$ cat src/rtl/arisco_pkg.sv
// Shared definitions for the arisco fetch/execute pipeline: data width,
// the canonical NOP encoding, the fetch-unit state encoding and a PC helper.
package arisco_pkg;

    localparam int unsigned XLEN = 32;

    // addi x0, x0, 0
    localparam logic [XLEN-1:0] NOP_INSTR = 32'h0000_0013;

    typedef enum logic [1:0] {
        RESET = 2'd0,
        RUN   = 2'd1,
        FLUSH = 2'd2
    } state_t;

    // Force a byte address onto a word boundary; the low two bits are ignored.
    function automatic logic [XLEN-1:0] word_align(input logic [XLEN-1:0] addr);
        return {addr[XLEN-1:2], 2'b00};
    endfunction

endpackage

$ cat src/rtl/instr_fetch_unit_if.sv
// Fetch-to-execute channel: {instr, instr_pc} on a valid/ready handshake
// flowing downstream, and branch/jump redirects flowing back upstream.
interface instr_fetch_unit_if;
    import arisco_pkg::*;

    logic [XLEN-1:0] instr;
    logic [XLEN-1:0] instr_pc;
    logic            instr_valid;
    logic            instr_ready;
    logic            redirect_valid;
    logic [XLEN-1:0] redirect_pc;

    // Fetch unit side.
    modport master (
        output instr,
        output instr_pc,
        output instr_valid,
        input  instr_ready,
        input  redirect_valid,
        input  redirect_pc
    );

    // Executor side.
    modport slave (
        input  instr,
        input  instr_pc,
        input  instr_valid,
        output instr_ready,
        output redirect_valid,
        output redirect_pc
    );

endinterface

$ cat src/rtl/fetch_fifo.sv
// Circular fetch buffer. Pointers wrap at DEPTH, count runs 0..DEPTH.
// Flush has priority over push and pop: it empties the buffer in one edge.
// The caller guarantees no push when full and no pop when empty.
module fetch_fifo #(
    parameter  int unsigned WIDTH = 64,
    parameter  int unsigned DEPTH = 2,
    localparam int unsigned PW    = (DEPTH > 1) ? $clog2(DEPTH) : 1,
    localparam int unsigned CW    = $clog2(DEPTH + 1)
) (
    input  logic             clk,
    input  logic             reset,
    input  logic             push_i,
    input  logic [WIDTH-1:0] push_data_i,
    input  logic             pop_i,
    input  logic             flush_i,
    output logic [WIDTH-1:0] head_o,
    output logic [CW-1:0]    count_o
);

    localparam logic [PW-1:0] LAST_PTR = PW'(DEPTH - 1);

    logic [WIDTH-1:0] mem_q [DEPTH];
    logic [PW-1:0]    rd_ptr_q, rd_ptr_d;
    logic [PW-1:0]    wr_ptr_q, wr_ptr_d;
    logic [CW-1:0]    count_q,  count_d;

    function automatic logic [PW-1:0] ptr_inc(input logic [PW-1:0] ptr);
        return (ptr == LAST_PTR) ? PW'(0) : ptr + PW'(1);
    endfunction

    // Next-state for pointers and occupancy.
    always_comb begin
        rd_ptr_d = rd_ptr_q;
        wr_ptr_d = wr_ptr_q;
        count_d  = count_q;
        if (flush_i) begin
            rd_ptr_d = PW'(0);
            wr_ptr_d = PW'(0);
            count_d  = CW'(0);
        end else begin
            if (push_i) begin
                wr_ptr_d = ptr_inc(wr_ptr_q);
            end else begin
                wr_ptr_d = wr_ptr_q;
            end
            if (pop_i) begin
                rd_ptr_d = ptr_inc(rd_ptr_q);
            end else begin
                rd_ptr_d = rd_ptr_q;
            end
            case ({push_i, pop_i})
                2'b10:   count_d = count_q + CW'(1);
                2'b01:   count_d = count_q - CW'(1);
                default: count_d = count_q;
            endcase
        end
    end

    // Pointer and occupancy registers.
    always_ff @(posedge clk) begin
        if (reset) begin
            rd_ptr_q <= PW'(0);
            wr_ptr_q <= PW'(0);
            count_q  <= CW'(0);
        end else begin
            rd_ptr_q <= rd_ptr_d;
            wr_ptr_q <= wr_ptr_d;
            count_q  <= count_d;
        end
    end

    // Entry storage; contents are only meaningful while counted as occupied.
    always_ff @(posedge clk) begin
        if (push_i && !flush_i) begin
            mem_q[wr_ptr_q] <= push_data_i;
        end
    end

    assign head_o  = mem_q[rd_ptr_q];
    assign count_o = count_q;

endmodule

$ cat src/rtl/instr_fetch_unit.sv
// Instruction fetch unit: owns the PC, issues word reads to a synchronous
// program memory, buffers returned words with their PC in fetch_fifo and
// presents the head to the executor. Redirects flush the buffer and drop
// any in-flight return.
// Optional feature: define IFU_FETCH_COUNT_EN to add the fetch_count port,
// a free-running count of delivered instructions cleared only by reset.
module instr_fetch_unit
    import arisco_pkg::*;
#(
    parameter  int unsigned     PROG_WORDS = 64,
    parameter  int unsigned     FIFO_DEPTH = 2,
    parameter  logic [XLEN-1:0] RESET_PC   = 32'h0000_0000,
    localparam int unsigned     AW         = $clog2(PROG_WORDS),
    localparam int unsigned     CW         = $clog2(FIFO_DEPTH + 1)
) (
    input  logic            clk,
    input  logic            reset,
    instr_fetch_unit_if.master fe,
    output logic [AW-1:0]   imem_addr,
    input  logic [XLEN-1:0] imem_rdata
`ifdef IFU_FETCH_COUNT_EN
    ,
    output logic [XLEN-1:0] fetch_count
`endif
);

    localparam logic [CW:0] DEPTH_L = (CW + 1)'(FIFO_DEPTH);

    state_t          state_q,       state_d;
    logic [XLEN-1:0] req_pc_q,      req_pc_d;
    logic            inflight_q,    inflight_d;
    logic [XLEN-1:0] inflight_pc_q, inflight_pc_d;

    logic [2*XLEN-1:0] fifo_head_s;
    logic [CW-1:0]     fifo_count_s;
    logic              valid_s;
    logic              pop_s;
    logic              push_s;
    logic              issue_s;
    logic              redirect_s;
    logic [CW:0]       occ_s;

    assign redirect_s = fe.redirect_valid;
    assign valid_s    = (fifo_count_s != CW'(0));
    assign pop_s      = valid_s & fe.instr_ready;
    // A return arriving on a redirect edge belongs to the discarded path.
    assign push_s     = inflight_q & ~redirect_s;
    // Slots already spoken for after this edge; the pop frees one in time.
    assign occ_s      = {1'b0, fifo_count_s} + (CW + 1)'(inflight_q) - (CW + 1)'(pop_s);
    assign issue_s    = ~redirect_s & (occ_s < DEPTH_L);

    // Next-state for the FSM, request PC and in-flight tracking.
    always_comb begin
        state_d       = state_q;
        req_pc_d      = req_pc_q;
        inflight_d    = 1'b0;
        inflight_pc_d = inflight_pc_q;
        case (state_q)
            RESET:   state_d = redirect_s ? FLUSH : RUN;
            RUN:     state_d = redirect_s ? FLUSH : RUN;
            FLUSH:   state_d = redirect_s ? FLUSH : RUN;
            default: state_d = RESET;
        endcase
        if (redirect_s) begin
            req_pc_d   = word_align(fe.redirect_pc);
            inflight_d = 1'b0;
        end else if (issue_s) begin
            inflight_d    = 1'b1;
            inflight_pc_d = req_pc_q;
            req_pc_d      = req_pc_q + 32'd4;
        end else begin
            inflight_d = 1'b0;
        end
    end

    // FSM state, PC and in-flight registers.
    always_ff @(posedge clk) begin
        if (reset) begin
            state_q       <= RESET;
            req_pc_q      <= RESET_PC;
            inflight_q    <= 1'b0;
            inflight_pc_q <= 32'h0000_0000;
        end else begin
            state_q       <= state_d;
            req_pc_q      <= req_pc_d;
            inflight_q    <= inflight_d;
            inflight_pc_q <= inflight_pc_d;
        end
    end

    fetch_fifo #(
        .WIDTH (2 * XLEN),
        .DEPTH (FIFO_DEPTH)
    ) u_fifo (
        .clk         (clk),
        .reset       (reset),
        .push_i      (push_s),
        .push_data_i ({inflight_pc_q, imem_rdata}),
        .pop_i       (pop_s),
        .flush_i     (redirect_s),
        .head_o      (fifo_head_s),
        .count_o     (fifo_count_s)
    );

    // Word index wraps naturally by truncation of the byte PC.
    assign imem_addr      = req_pc_q[AW+1:2];
    assign fe.instr_valid = valid_s;
    assign fe.instr       = valid_s ? fifo_head_s[XLEN-1:0]      : NOP_INSTR;
    assign fe.instr_pc    = valid_s ? fifo_head_s[2*XLEN-1:XLEN] : 32'h0000_0000;

`ifdef IFU_FETCH_COUNT_EN
    logic [XLEN-1:0] fetch_count_q, fetch_count_d;

    // Delivered-instruction counter; redirects do not clear it.
    always_comb begin
        if (pop_s) begin
            fetch_count_d = fetch_count_q + 32'd1;
        end else begin
            fetch_count_d = fetch_count_q;
        end
    end

    // Counter register.
    always_ff @(posedge clk) begin
        if (reset) begin
            fetch_count_q <= 32'h0000_0000;
        end else begin
            fetch_count_q <= fetch_count_d;
        end
    end

    assign fetch_count = fetch_count_q;
`endif

endmodule

$ cat src/flat_wrapper.sv
// flat-port wrapper written by rule: the top's interface ports become plain ports
module instr_fetch_unit_flat import arisco_pkg::*;
#(
    parameter  int unsigned     PROG_WORDS = 64,
    parameter  int unsigned     FIFO_DEPTH = 2,
    parameter  logic [XLEN-1:0] RESET_PC   = 32'h0000_0000,
    localparam int unsigned     AW         = $clog2(PROG_WORDS),
    localparam int unsigned     CW         = $clog2(FIFO_DEPTH + 1)
)
  (clk, reset, imem_addr, imem_rdata, fe_instr, fe_instr_pc, fe_instr_valid, fe_instr_ready, fe_redirect_valid, fe_redirect_pc);
  instr_fetch_unit_if fe_i ();
  input  logic clk;
  input  logic reset;
  output logic [AW-1:0] imem_addr;
  input  logic [XLEN-1:0] imem_rdata;
  output wire logic [$bits(fe_i.instr)-1:0] fe_instr;
  output wire logic [$bits(fe_i.instr_pc)-1:0] fe_instr_pc;
  output wire logic [$bits(fe_i.instr_valid)-1:0] fe_instr_valid;
  input wire logic [$bits(fe_i.instr_ready)-1:0] fe_instr_ready;
  input wire logic [$bits(fe_i.redirect_valid)-1:0] fe_redirect_valid;
  input wire logic [$bits(fe_i.redirect_pc)-1:0] fe_redirect_pc;
  assign fe_instr = fe_i.instr;
  assign fe_instr_pc = fe_i.instr_pc;
  assign fe_instr_valid = fe_i.instr_valid;
  assign fe_i.instr_ready = fe_instr_ready;
  assign fe_i.redirect_valid = fe_redirect_valid;
  assign fe_i.redirect_pc = fe_redirect_pc;
  instr_fetch_unit #(.PROG_WORDS(PROG_WORDS), .FIFO_DEPTH(FIFO_DEPTH), .RESET_PC(RESET_PC)) u_core (.clk(clk), .reset(reset), .fe(fe_i), .imem_addr(imem_addr), .imem_rdata(imem_rdata));
endmodule
$ cat config.mk
export PLATFORM = ihp-sg13g2
export DESIGN_NAME = instr_fetch_unit_flat
export DESIGN_NICKNAME = d
export VERILOG_FILES = /design/src/rtl/arisco_pkg.sv /design/src/rtl/instr_fetch_unit_if.sv /design/src/rtl/fetch_fifo.sv /design/src/rtl/instr_fetch_unit.sv /design/src/flat_wrapper.sv
export SDC_FILE = /design/constraint.sdc
export NUM_CORES = 1
export LEC_CHECK = 0
export ABC_CLOCK_PERIOD_IN_PS = 3460
export BUFFER_PORTS_ARGS = -buffer_cell sg13g2_buf_2
export CAP_MARGIN = 0
export CORE_ASPECT_RATIO = 1.25
export CORE_MARGIN = 25
export CORE_UTILIZATION = 30
export CTS_CLUSTER_DIAMETER = 150
export DETAILED_ROUTE_END_ITERATION = 7
export PLACE_DENSITY = 0.44
export SYNTH_ARGS = -nofsm -noshare
export SYNTH_HDL_FRONTEND = slang
export SYNTH_SLANG_ARGS = --single-unit
$ cat constraint.sdc
create_clock -name clk -period 3.46 [get_ports clk]
set_input_delay 0.173 -clock clk [delete_from_list [all_inputs] [get_ports clk]]
set_output_delay 0.173 -clock clk [all_outputs]
set_load 0.01 [all_outputs]
Word level (Yosys, flattened, before mapping) --
Memories as Yosys holds them, arrays and structs flattened. A register that Yosys moved wholly into a read port is not among the register bits. Cells that the tools add are included.
Operators by class: add/subtract/negate cells 7, $mul 0, divide/modulo/power cells 0, $lt $le $gt $ge 1, equal/unequal tests 2, shift operators 0, muxes and demuxes 12, bitwise logic cells 4, reduce and logical (&&, ||, !) cells 7
Operators by type and width (number):
- $mux 32 | 4
- $add 32x3->32 const B | 1
- $mux 1 | 7
- $reduce_bool 2->1 | 3
- $pmux 2 s2 | 1
- $add 2x1->3 | 1
- $and 1x1->1 | 3
- $lt 3x2->1 const B | 1
- $sub 3x1->3 | 1
- $add 1x1->1 const B | 2
- $add 2x1->2 const B | 1
- $eq 2x1->1 const B | 1
- $eq 2x2->1 const B | 1
- $reduce_and 2->1 | 1
- $reduce_or 2->1 | 1
- $sub 2x1->2 const B | 1
- $logic_and 1x1->1 | 1
- $logic_not 1->1 | 1
- $not 1->1 | 1
Word-level totals: register bits after elaboration 69, latch bits 0, bits in writable memories 128, bits in read-only memories 0, input bits 68, output and inout port bits 71, memories kept 1
Memory list:
- u_core.u_fifo.mem_q | words 2, width 64, read ports 1, clocked after Yosys merged registers in 1, write ports 1, line fetch_fifo.sv:22 | logic [WIDTH-1:0] mem_q [DEPTH];

Logic depth before layout (Yosys ltp) --
Gate-level depths: netlist of the first run.
depth after elaboration 7, mapped depth 8, gate-level depth less buffers 5

Modules after synthesis --
Synthesis of the first run repeated with hierarchy kept, for this count alone.
Second synthesis, totals: cells, all modules 844, area total of the unflattened synthesis 17637.7 um2
By module, submodules not included:
- fetch_fifo | instances 1, cells an instance 366, area each 10781.1 um2
- instr_fetch_unit | instances 1, cells an instance 478, area each 6856.5 um2

Worst setup path after synthesis of the first run --
No wires, ideal clock.
kind flip-flop to flip-flop, from reg u_core.req_pc_q[9], to reg u_core.req_pc_q[29], data arrival time 1135 ps, data required time 3340 ps, slack 2204 ps, cell stages (with the launch flop) 9, path buffers 3, path through dfrbpq_1 -> buf_8 -> and4_1 -> buf_8 -> nand4_1 -> buf_4 -> nor3_2 -> a21o_1 -> and4_1
On the way: longest elaborated chain between the ends 3
RTL lines:
- from (decl) | line instr_fetch_unit.sv:30 | logic [XLEN-1:0] req_pc_q, req_pc_d;
- from (signal assigned) | line instr_fetch_unit.sv:85 | req_pc_q <= req_pc_d;
- $add 32x3->32 | line instr_fetch_unit.sv:70 | req_pc_d = req_pc_q + 32'd4;
- $mux 32 | line instr_fetch_unit.sv:67 | end else if (issue_s) begin
- $mux 32 | line instr_fetch_unit.sv:64 | if (redirect_s) begin
Every way passes these cells. The select of a mux whose other input is x is not followed. A chain may end at the register's enable or synchronous reset.

Worst setup path after layout of the first run --
from reg u_core.req_pc_q[4], to reg u_core.req_pc_q[10]
The elaborated chain is that of the path after synthesis.

==> results.py, run 1 <==
metrics = {
    "status": {
        "status": "finished with violations",
        "violations": "max-fanout violations",
    },
    "synthesis": {
        "synth_ff_type": "dfrbpq_1",
        "synth_mux_area_share_pct": 13.54,
        "yosysTopAreaCell": "dfrbpq_1",
        "synth.cell_area_um2": 16620,
        "synth_cell_types": 32,
        "synth_comb_area_leader": "simple AND/OR/NAND/NOR gates",
        "syn_inst": 878,
        "yosysWarnings": 1,
        "synth-compound-area-share_pct": 8.647,
        "avgSynthCellArea_um2": 18.93,
        "synth_area_leaders": "dfrbpq_1 (56%), mux2_1 (14%), a21oi_1 (6.6%)",
        "synth-simple-area-share_pct": 15.18,
        "synth-seq-cells": 190,
        "ys_seq_area_share_pct": 56.01,
        "synthXorXnorAreaFrac_pct": 2.184,
        "synth_top_area_share_pct": 56.01,
    },
    "global_routing": {
        "antenna_found_initial": 0,
        "first_global_vias": 7519,
        "grt_pass1_wl_mm": 49.82,
        "grtUsageTotal_pct": 5.272,
        "overflow": 0,
        "grt_max_degree": 17,
    },
    "clocking": {
        "clk_latency_ns": 0.38,
        "cts_buffer_depth": 3,
        "clockRootBuffer": "buf_8",
        "cts_sinks": 190,
        "tritoncts": "built",
        "cts_inserted_buffers": 49,
        "clk_pin_slew_ns": 0.03,
        "cts_max_level": 5,
        "cts_resized": 0,
    },
    "power": {
        "power_density_nw_per_um2": 263.9,
        "finalPower_mw": 5.729,
        "p_leak_nw": 2184,
        "max-vdd-ir-drop_v": 0.01054,
    },
    "cells_and_area": {
        "area_delta_synth_final_pct": 30.63,
        "drive_gt1_share_pct": 14.37,
        "layout_common_cells": "dfrbpq_1 (190), tiehi (190), buf_2 (134)",
        "n_antenna_cell": 0,
        "finalNetCount": 1383,
        "fillers": 3406,
        "final_util_pct": 39.68,
    },
    "timing": {
        "setup_viol": 0,
        "setup_tns_ns": 0,
        "tightest_slew_ns": 0.4191,
        "whs_ns": 0.02192,
        "setup_slack_ns": 1.569,
        "period_share_pct": 54.65,
        "max_freq_ghz": 0.5289,
        "slew_headroom_pct": 83.28,
        "rsz0062_at_grt": "no",
        "fin_skew_ns": 0.005039,
        "finalCriticalPeriod_ns": 1.891,
        "final-hold-violation-count": 0,
        "drv_slew": 0,
        "drv_fanout": 1,
    },
    "route": {
        "totalWireLength_mm": 32.28,
        "wl_per_cell_um": 24.55,
        "via_count": 6832,
        "dr.pass1.iters": 4,
        "ant_nets": 0,
        "routed-wl-metal4_um": 266,
        "metal2Wirelength_mm": 16.95,
        "post_drt_via_cell_ratio": 5.195,
        "wl_metal3_mm": 15.06,
        "dr.first_iter.drc_count": 173,
        "drc": 0,
    },
    "setup_path": {
        "cp_cell_sequence": "and3_1 -> nand3_1 -> nor3_2 -> a21oi_1 -> nor4_1 -> dlygate4sd3_1",
        "crit_fanout": 8,
        "cp-start-kind": "register",
        "worst-endpoint-arrival_ns": 2.15,
        "crit_type": "register to register",
        "cp.required_ns": 3.72,
        "cpMaxStageDelayCell": "dlygate4sd3_1",
        "cp.buffers_inverters": 1,
        "slowest_delay_ns": 0.39,
        "critical_path.top_delay_family": "simple AND/OR/NAND/NOR gates",
        "end_kind": "register",
    },
    "place": {
        "place.port_buffers": 134,
        "dpl.hpwl_mm": 24.94,
        "post-place-ws_ns": 1.728,
        "gp_congestion": 0.5046,
    },
    "floorplanning": {
        "fp.dieW_um": 260.5,
        "ioPinCount": 139,
        "die_y_um": 313.1,
        "tap_cells": 0,
        "initial_utilization_pct": 30.38,
        "rows": 69,
        "core_area_um2": 54710,
        "dieArea_um2": 81580,
    },
    "run": {
        "maxCapViolCount": 0,
    },
    "hold_path": {
        "hp-class": "input pin to register",
    },
}
==> report_power, final <==
| group | total [mW] | internal [mW] | switching (mW) |
|---|---|---|---|
| sequential | 3.32 | 3.24 | 0.0803 |
| combinational | 0.352 | 0.207 | 0.145 |
| clock | 2.05 | 1.37 | 0.676 |
| total | 5.73 | 4.83 | 0.902 |
==> path summary, 6_finish.rpt <==
path,startpoint,endpoint,slack [ns],cells after the start
min reg2reg,u_core.inflight_pc_q[9],u_core.inflight_pc_q[9],0.31,2
min,fe_redirect_pc[30],u_core.req_pc_q[30],0.02,3
max reg2reg,u_core.req_pc_q[4],u_core.req_pc_q[10],1.57,6
max,u_core.req_pc_q[4],u_core.req_pc_q[10],1.57,6
==> repair_timing <==
action / in CTS / in global routing
setup buffers: 0 / 0
hold endpoints to repair: 92 / 0
hold buffers: 65 / 0
==> tightest hold or removal path: cells and delay by family <==
kind / cells / cell delay (ns)
buffers and inverters: 1 / 0.06
AND/OR/NAND/NOR: 2 / 0.13
==> registers in the layout, indices dropped and copies added, names as in the netlist, named ones only <==
register / cells
u_core.u_fifo.mem_q: 124
u_core.inflight_pc_q: 30
u_core.req_pc_q: 30
u_core.u_fifo.count_o: 2
u_core.inflight_q: 1
u_core.u_fifo.rd_ptr_q: 1
u_core.u_fifo.wr_ptr_q: 1
==> cells by family after synthesis <==
group           count (synthesis)
buf+inv                        94
compound gates                155
simple gates                  288
other cells                     2
flops                         190
mux                           124
xor+xnor                       25
==> Yosys cell counts, drive strengths merged (9+ instances only) <==
library cell,instances
nand4,10
o21ai,28
mux2,124
dfrbpq,190
a21oi,122
xnor2,22
buf,84
nand2b,65
nor2,10
inv,10
nor4,20
nand2,131
and4,9
nand3,13
==> routing by layer <==
| layer | vias up | track usage, % | part of all wire (%) |
|---|---|---|---|
| Metal5 | - | 0 | 0.019 |
| Metal2 | 2966 | 12.45 | 52 |
| Metal3 | 38 | 8.974 | 47 |
| Metal4 | 2 | 0 | 0.82 |
| Metal1 | 3826 | - | - |
==> final cells by class <==
type	count	area, µm²	share of cell area (%)
clock inverter	2	10.89	0.05015
inverter	10	54.43	0.2508
sequential	190	9308	42.88
tie	192	1393	6.419
multi-input combinational	592	6572	30.27
timing repair buffer	280	2865	13.20
clock buffer	49	1504	6.929
==> per-stage QoR <==
stage,std cells,instance area [µm²]
6_report,1315,21710
5_1_grt,1315,21710
4_1_cts,1315,21710
3_5_place_dp,1199,19130
3_3_place_gp,1199,19130
2_1_floorplan,1068,18000
Note: power is estimated with default switching activity, not from simulation.
==> run 2, diff against run 1 <==
ABC_CLOCK_PERIOD_IN_PS = 1900   (was 3460)
clock period = 1.9 ns   (was 3.46 ns; I/O delays follow)
==> results.py, run 2 (synthesis gave the netlist of run 1 again) <==
metrics = {
    "global_routing": {
        "grtUsageTotal_pct": 5.407,
        "grt_max_degree": 17,
        "antenna_found_initial": 0,
        "overflow": 0,
        "first_global_vias": 7633,
        "grt_pass1_wl_mm": 51.10,
    },
    "route": {
        "dr.pass1.iters": 4,
        "dr.first_iter.drc_count": 259,
        "post_drt_via_cell_ratio": 5.210,
        "drc": 0,
        "totalWireLength_mm": 33.37,
        "ant_nets": 0,
        "wl_per_cell_um": 25.09,
        "via_count": 6929,
    },
    "clocking": {
        "postCtsSetupBuffers": 0,
        "cts_max_level": 5,
        "cts_buffer_depth": 3,
        "cts_sinks": 190,
        "clockRootBuffer": "buf_8",
        "clk_latency_ns": 0.37,
        "tritoncts": "built",
        "cts_inserted_buffers": 49,
        "clk_pin_slew_ns": 0.03,
    },
    "run": {
        "maxCapViolCount": 0,
    },
    "floorplanning": {
        "tap_cells": 0,
        "rows": 69,
        "initial_utilization_pct": 30.38,
        "die_y_um": 313.1,
        "core_area_um2": 54710,
        "ioPinCount": 139,
        "fp.dieW_um": 260.5,
        "dieArea_um2": 81580,
    },
    "cells_and_area": {
        "largest-register": "u_core.u_fifo.mem_q",
        "largest_reg_flops": 124,
        "finalNetCount": 1398,
        "layout_common_cells": "dfrbpq_1 (190), tiehi (190), buf_2 (151)",
        "n_antenna_cell": 0,
        "drive_gt1_share_pct": 16.09,
        "top_regs": "u_core.u_fifo.mem_q (124), u_core.inflight_pc_q (30), u_core.req_pc_q (30)",
        "area_delta_synth_final_pct": 31.90,
    },
    "place": {
        "dpl.hpwl_mm": 25.34,
        "place.port_buffers": 134,
        "gp_congestion": 0.5103,
    },
    "setup_path": {
        "cp-start-kind": "register",
        "rr_worst_depth": 7,
        "path_common_cell": "buf_1",
        "worst-endpoint-arrival_ns": 1.53,
        "rrSetupSlack_ns": 0.28,
        "cp.required_ns": 1.80,
        "reg2reg_from": "u_core.inflight_q",
        "end_kind": "output pin",
        "slowest_delay_ns": 0.23,
        "crit_fanout": 8,
        "critical_path.top_delay_family": "buffers and inverters",
        "reg2reg_to": "u_core.req_pc_q[10]",
        "cpMaxStageDelayCell": "dfrbpq_1",
        "cp.buffers_inverters": 5,
        "crit_type": "register to output pin",
        "cp_cell_sequence": "buf_1 -> buf_1 -> buf_1 -> buf_1 -> nand2b_1 -> a21oi_1 -> buf_2",
    },
    "power": {
        "power_density_nw_per_um2": 477.2,
        "max-vdd-ir-drop_v": 0.004833,
        "p_leak_nw": 2174,
        "finalPower_mw": 10.46,
    },
    "hold_path": {
        "worstHoldEndpoint": "u_core.req_pc_q[29]",
        "whs_path_depth": 3,
        "hp-class": "input pin to register",
        "hold_start": "fe_redirect_valid",
    },
    "timing": {
        "setup_tns_ns": 0,
        "slew_headroom_pct": 83.95,
        "fin_skew_ns": 0.005137,
        "finalCriticalPeriod_ns": 1.627,
        "drv_fanout": 1,
        "final-hold-violation-count": 0,
        "max_freq_ghz": 0.6146,
        "rsz0062_at_grt": "no",
        "tightest_slew_ns": 0.4025,
        "drv_slew": 0,
        "period_share_pct": 85.63,
        "setup_viol": 0,
    },
    "status": {
        "violations": "max-fanout violations",
        "status": "finished with violations",
    },
}
## run 2: cell types whose count changed in the layout (fill, tap and decap cells not counted), sizes merged
cell / before / now
dlygate4sd3: 65 / 66
buf: 264 / 278
## run 2: metal layers
| metal | vias to the layer above | wire (µm) | global-route usage [%] | share of wire, % |
|---|---|---|---|---|
| Metal1 | 3851 | - | - | - |
| Metal3 | 46 | 15480 | 9.049 | 46 |
| Metal4 | 0 | 252 | 0 | 0.76 |
| Metal5 | - | 0 | 0 | 0 |
| Metal2 | 3032 | 17630 | 12.96 | 53 |
## run 2: final cells by class
class,count,area [µm²]
multi-input combinational,592,6575
fill,3400,32790
tie,192,1393
inverter,10,54.43
timing repair buffer,295,3074
clock buffer,49,1504
sequential,190,9308
clock inverter,2,10.89
## run 2: where the power goes
| part | switching, mW | internal, mW |
|---|---|---|
| registers | 0.145 | 5.91 |
| clock network | 1.25 | 2.50 |
| logic | 0.269 | 0.383 |
## run 2: timing repair
action,CTS,global route
endpoints found under the setup margin,0,11
hold endpoints to repair,98,0
resized for setup,0,1
hold buffers,66,0
## run 2: worst max-delay path by stage
| stage | end | slack, ns | cells after the start |
|---|---|---|---|
| 2_1_floorplan | u_core.req_pc_q[29] | 0.64 | 8 |
| 3_3_place_gp | u_core.u_fifo.mem_q[1][0] | 0.37 | 6 |
| 3_5_place_dp | u_core.u_fifo.mem_q[1][0] | 0.38 | 6 |
| 4_1_cts | fe_instr_pc[17] | 0.07 | 5 |
| 5_1_grt | fe_instr_pc[19] | 0.08 | 7 |
| 6_report | fe_instr_pc[19] | 0.27 | 7 |
## run 2: per-stage QoR
stage / utilization [%] / hold WS, ns / instances / setup slack, ns / instance area, µm²
after floorplan: - / 0.2049 / 1068 / 0.6440 / 18000
final: 40.07 / 0.03018 / 1330 / 0.2730 / 21920
after detailed placement: 35.32 / 0.2825 / 1213 / 0.3833 / 19320
after global placement: 35.32 / 0.2778 / 1213 / 0.3736 / 19320
after CTS: 40.06 / 0.008492 / 1330 / 0.07473 / 21920
after global routing: 40.07 / 0.006487 / 1330 / 0.08488 / 21920
## run 2: worst min-delay path, delay by kind of cell
family	cells	cell delay, ns
and+or+nand+nor	2	0.15
buffers and inverters	1	0.12
==> run 3, diff against run 2 <==
ABC_CLOCK_PERIOD_IN_PS = 1710   (was 1900)
clock period = 1.71 ns   (was 1.9 ns; I/O delays follow)
==> results.py, run 3 (synthesis gave the netlist of run 1 again) <==
metrics = {
    "clocking": {
        "cts_sinks": 190,
        "postCtsSetupBuffers": 0,
        "cts_max_level": 5,
        "clockRootBuffer": "buf_8",
        "clk_pin_slew_ns": 0.03,
        "cts_buffer_depth": 3,
        "cts_inserted_buffers": 49,
        "tritoncts": "built",
        "clk_latency_ns": 0.38,
    },
    "setup_path": {
        "reg2reg_to": "u_core.req_pc_q[29]",
        "crit_type": "register to output pin",
        "cpMaxStageDelayCell": "dfrbpq_1",
        "crit_cells": 6,
        "crit_end": "fe_instr[23]",
        "cp-start-kind": "register",
        "rrSetupSlack_ns": 0.30,
        "end_kind": "output pin",
        "cp.required_ns": 1.62,
        "reg2reg_from": "u_core.req_pc_q[9]",
        "critical_path.top_delay_family": "buffers and inverters",
        "cp.buffers_inverters": 4,
        "rr_worst_depth": 5,
        "path_common_cell": "buf_1",
        "cp_cell_sequence": "buf_8 -> buf_1 -> buf_1 -> nand2_1 -> a21oi_1 -> buf_2",
        "slowest_delay_ns": 0.27,
        "worst-endpoint-arrival_ns": 1.41,
        "crit_fanout": 8,
    },
    "floorplanning": {
        "dieArea_um2": 81580,
        "ioPinCount": 139,
        "rows": 69,
        "tap_cells": 0,
        "fp.dieW_um": 260.5,
        "core_area_um2": 54710,
        "initial_utilization_pct": 30.38,
        "die_y_um": 313.1,
    },
    "route": {
        "dr.pass1.iters": 4,
        "via_count": 6887,
        "ant_nets": 0,
        "wl_per_cell_um": 24.59,
        "dr.first_iter.drc_count": 210,
        "totalWireLength_mm": 32.78,
        "post_drt_via_cell_ratio": 5.167,
        "drc": 0,
    },
    "power": {
        "p_leak_nw": 2166,
        "max-vdd-ir-drop_v": 0.008562,
        "power_density_nw_per_um2": 528.6,
    },
    "cells_and_area": {
        "largest_reg_flops": 124,
        "largest-register": "u_core.u_fifo.mem_q",
        "layout_common_cells": "dfrbpq_1 (190), tiehi (190), buf_2 (149)",
        "fillers": 3417,
        "finalNetCount": 1401,
        "n_antenna_cell": 0,
        "top_regs": "u_core.u_fifo.mem_q (124), u_core.inflight_pc_q (30), u_core.req_pc_q (30)",
        "drive_gt1_share_pct": 15.83,
        "area_delta_synth_final_pct": 32.19,
    },
    "place": {
        "gp_congestion": 0.5071,
        "dpl.hpwl_mm": 25.37,
        "place.port_buffers": 134,
    },
    "timing": {
        "finalCriticalPeriod_ns": 1.496,
        "final-hold-violation-count": 0,
        "setup_viol": 0,
        "whs_ns": 0.09303,
        "setup_tns_ns": 0,
        "drv_slew": 0,
        "slew_headroom_pct": 85.54,
        "max_freq_ghz": 0.6684,
        "fin_skew_ns": 0.004551,
        "drv_fanout": 1,
        "period_share_pct": 87.49,
        "tightest_slew_ns": 0.3626,
        "rsz0062_at_grt": "no",
    },
    "status": {
        "status": "finished with violations",
        "violations": "max-fanout violations",
    },
    "global_routing": {
        "overflow": 0,
        "grt_max_degree": 17,
        "grt_pass1_wl_mm": 50.84,
        "grtUsageTotal_pct": 5.370,
        "antenna_found_initial": 0,
        "first_global_vias": 7582,
    },
    "hold_path": {
        "hp-class": "input pin to register",
    },
    "run": {
        "maxCapViolCount": 0,
    },
}
-- run 3: cell count changes in the layout (fill, tap and decap cells not counted) --
cell           delta
buf_1             +4
buf_2             -2
buf_4             -3
buf_8             +2
dlygate4sd3_1     +2
-- run 3: per-stage QoR --
step / util (%) / area (µm²) / total power [mW] / worst slack (ns) / std cells
5_1_grt: 40.15 / 21970 / 12.06 / 0.07247 / 1333
4_1_cts: 40.15 / 21960 / 11.74 / 0.02598 / 1333
3_3_place_gp: 35.35 / 19340 / 7.410 / 0.2913 / 1214
2_1_floorplan: - / 18000 / 7.193 / 0.4540 / 1068
6_report: 40.15 / 21970 / 11.61 / 0.2139 / 1333
3_5_place_dp: 35.35 / 19340 / 7.416 / 0.2983 / 1214
-- run 3: what timing repair did --
action,CTS,global route
setup endpoints to repair,0,39
resized for setup,0,1
hold buffers,68,0
endpoints found under the hold margin,98,0
-- run 3: worst min-delay path by stage --
stage	to	startpoint	slack [ns]	cells past startpoint
after CTS	u_core.u_fifo.count_o[1]	fe_instr_ready	0.07	4
final	register	fe_instr_ready	0.09	5
after detailed placement	u_core.req_pc_q[2]	fe_redirect_pc[2]	0.28	3
after floorplan	u_core.req_pc_q[2]	fe_redirect_pc[2]	0.20	2
after global placement	u_core.req_pc_q[2]	fe_redirect_pc[2]	0.28	3
after global routing	u_core.u_fifo.count_o[1]	fe_instr_ready	0.09	4
-- run 3: layer usage --
| metal | routed length, µm | vias up | share of wire, % | global-route usage (%) |
|---|---|---|---|---|
| Metal5 | 0 | - | 0 | 0 |
| Metal1 | - | 3858 | - | - |
| Metal4 | 65 | 0 | 0.20 | 0 |
| Metal2 | 17440 | 3014 | 53 | 12.85 |
| Metal3 | 15270 | 15 | 47 | 9.007 |
-- run 3: cell type report --
cell class	instances	area [µm²]	area share, %
flip-flops and latches	190	9308	42.37
clock inverters	2	10.89	0.04956
tie cells	192	1393	6.343
repair buffers	298	3121	14.21
inverters	10	54.43	0.2478
multi-input cells	592	6575	29.93
clock buffers	49	1504	6.847
-- run 3: power breakdown --
part           switching, mW  internal, mW
logic                  0.298         0.429
clock network           1.38          2.78
registers              0.159          6.56
-- run 3: worst reg2reg max path: cells and delay by family (launching register included) --
kind               cells  stage delay (ns)
and+or+nand+nor        4             0.86
DFF                    1             0.25
AOI/OAI and AO/OA      1             0.17
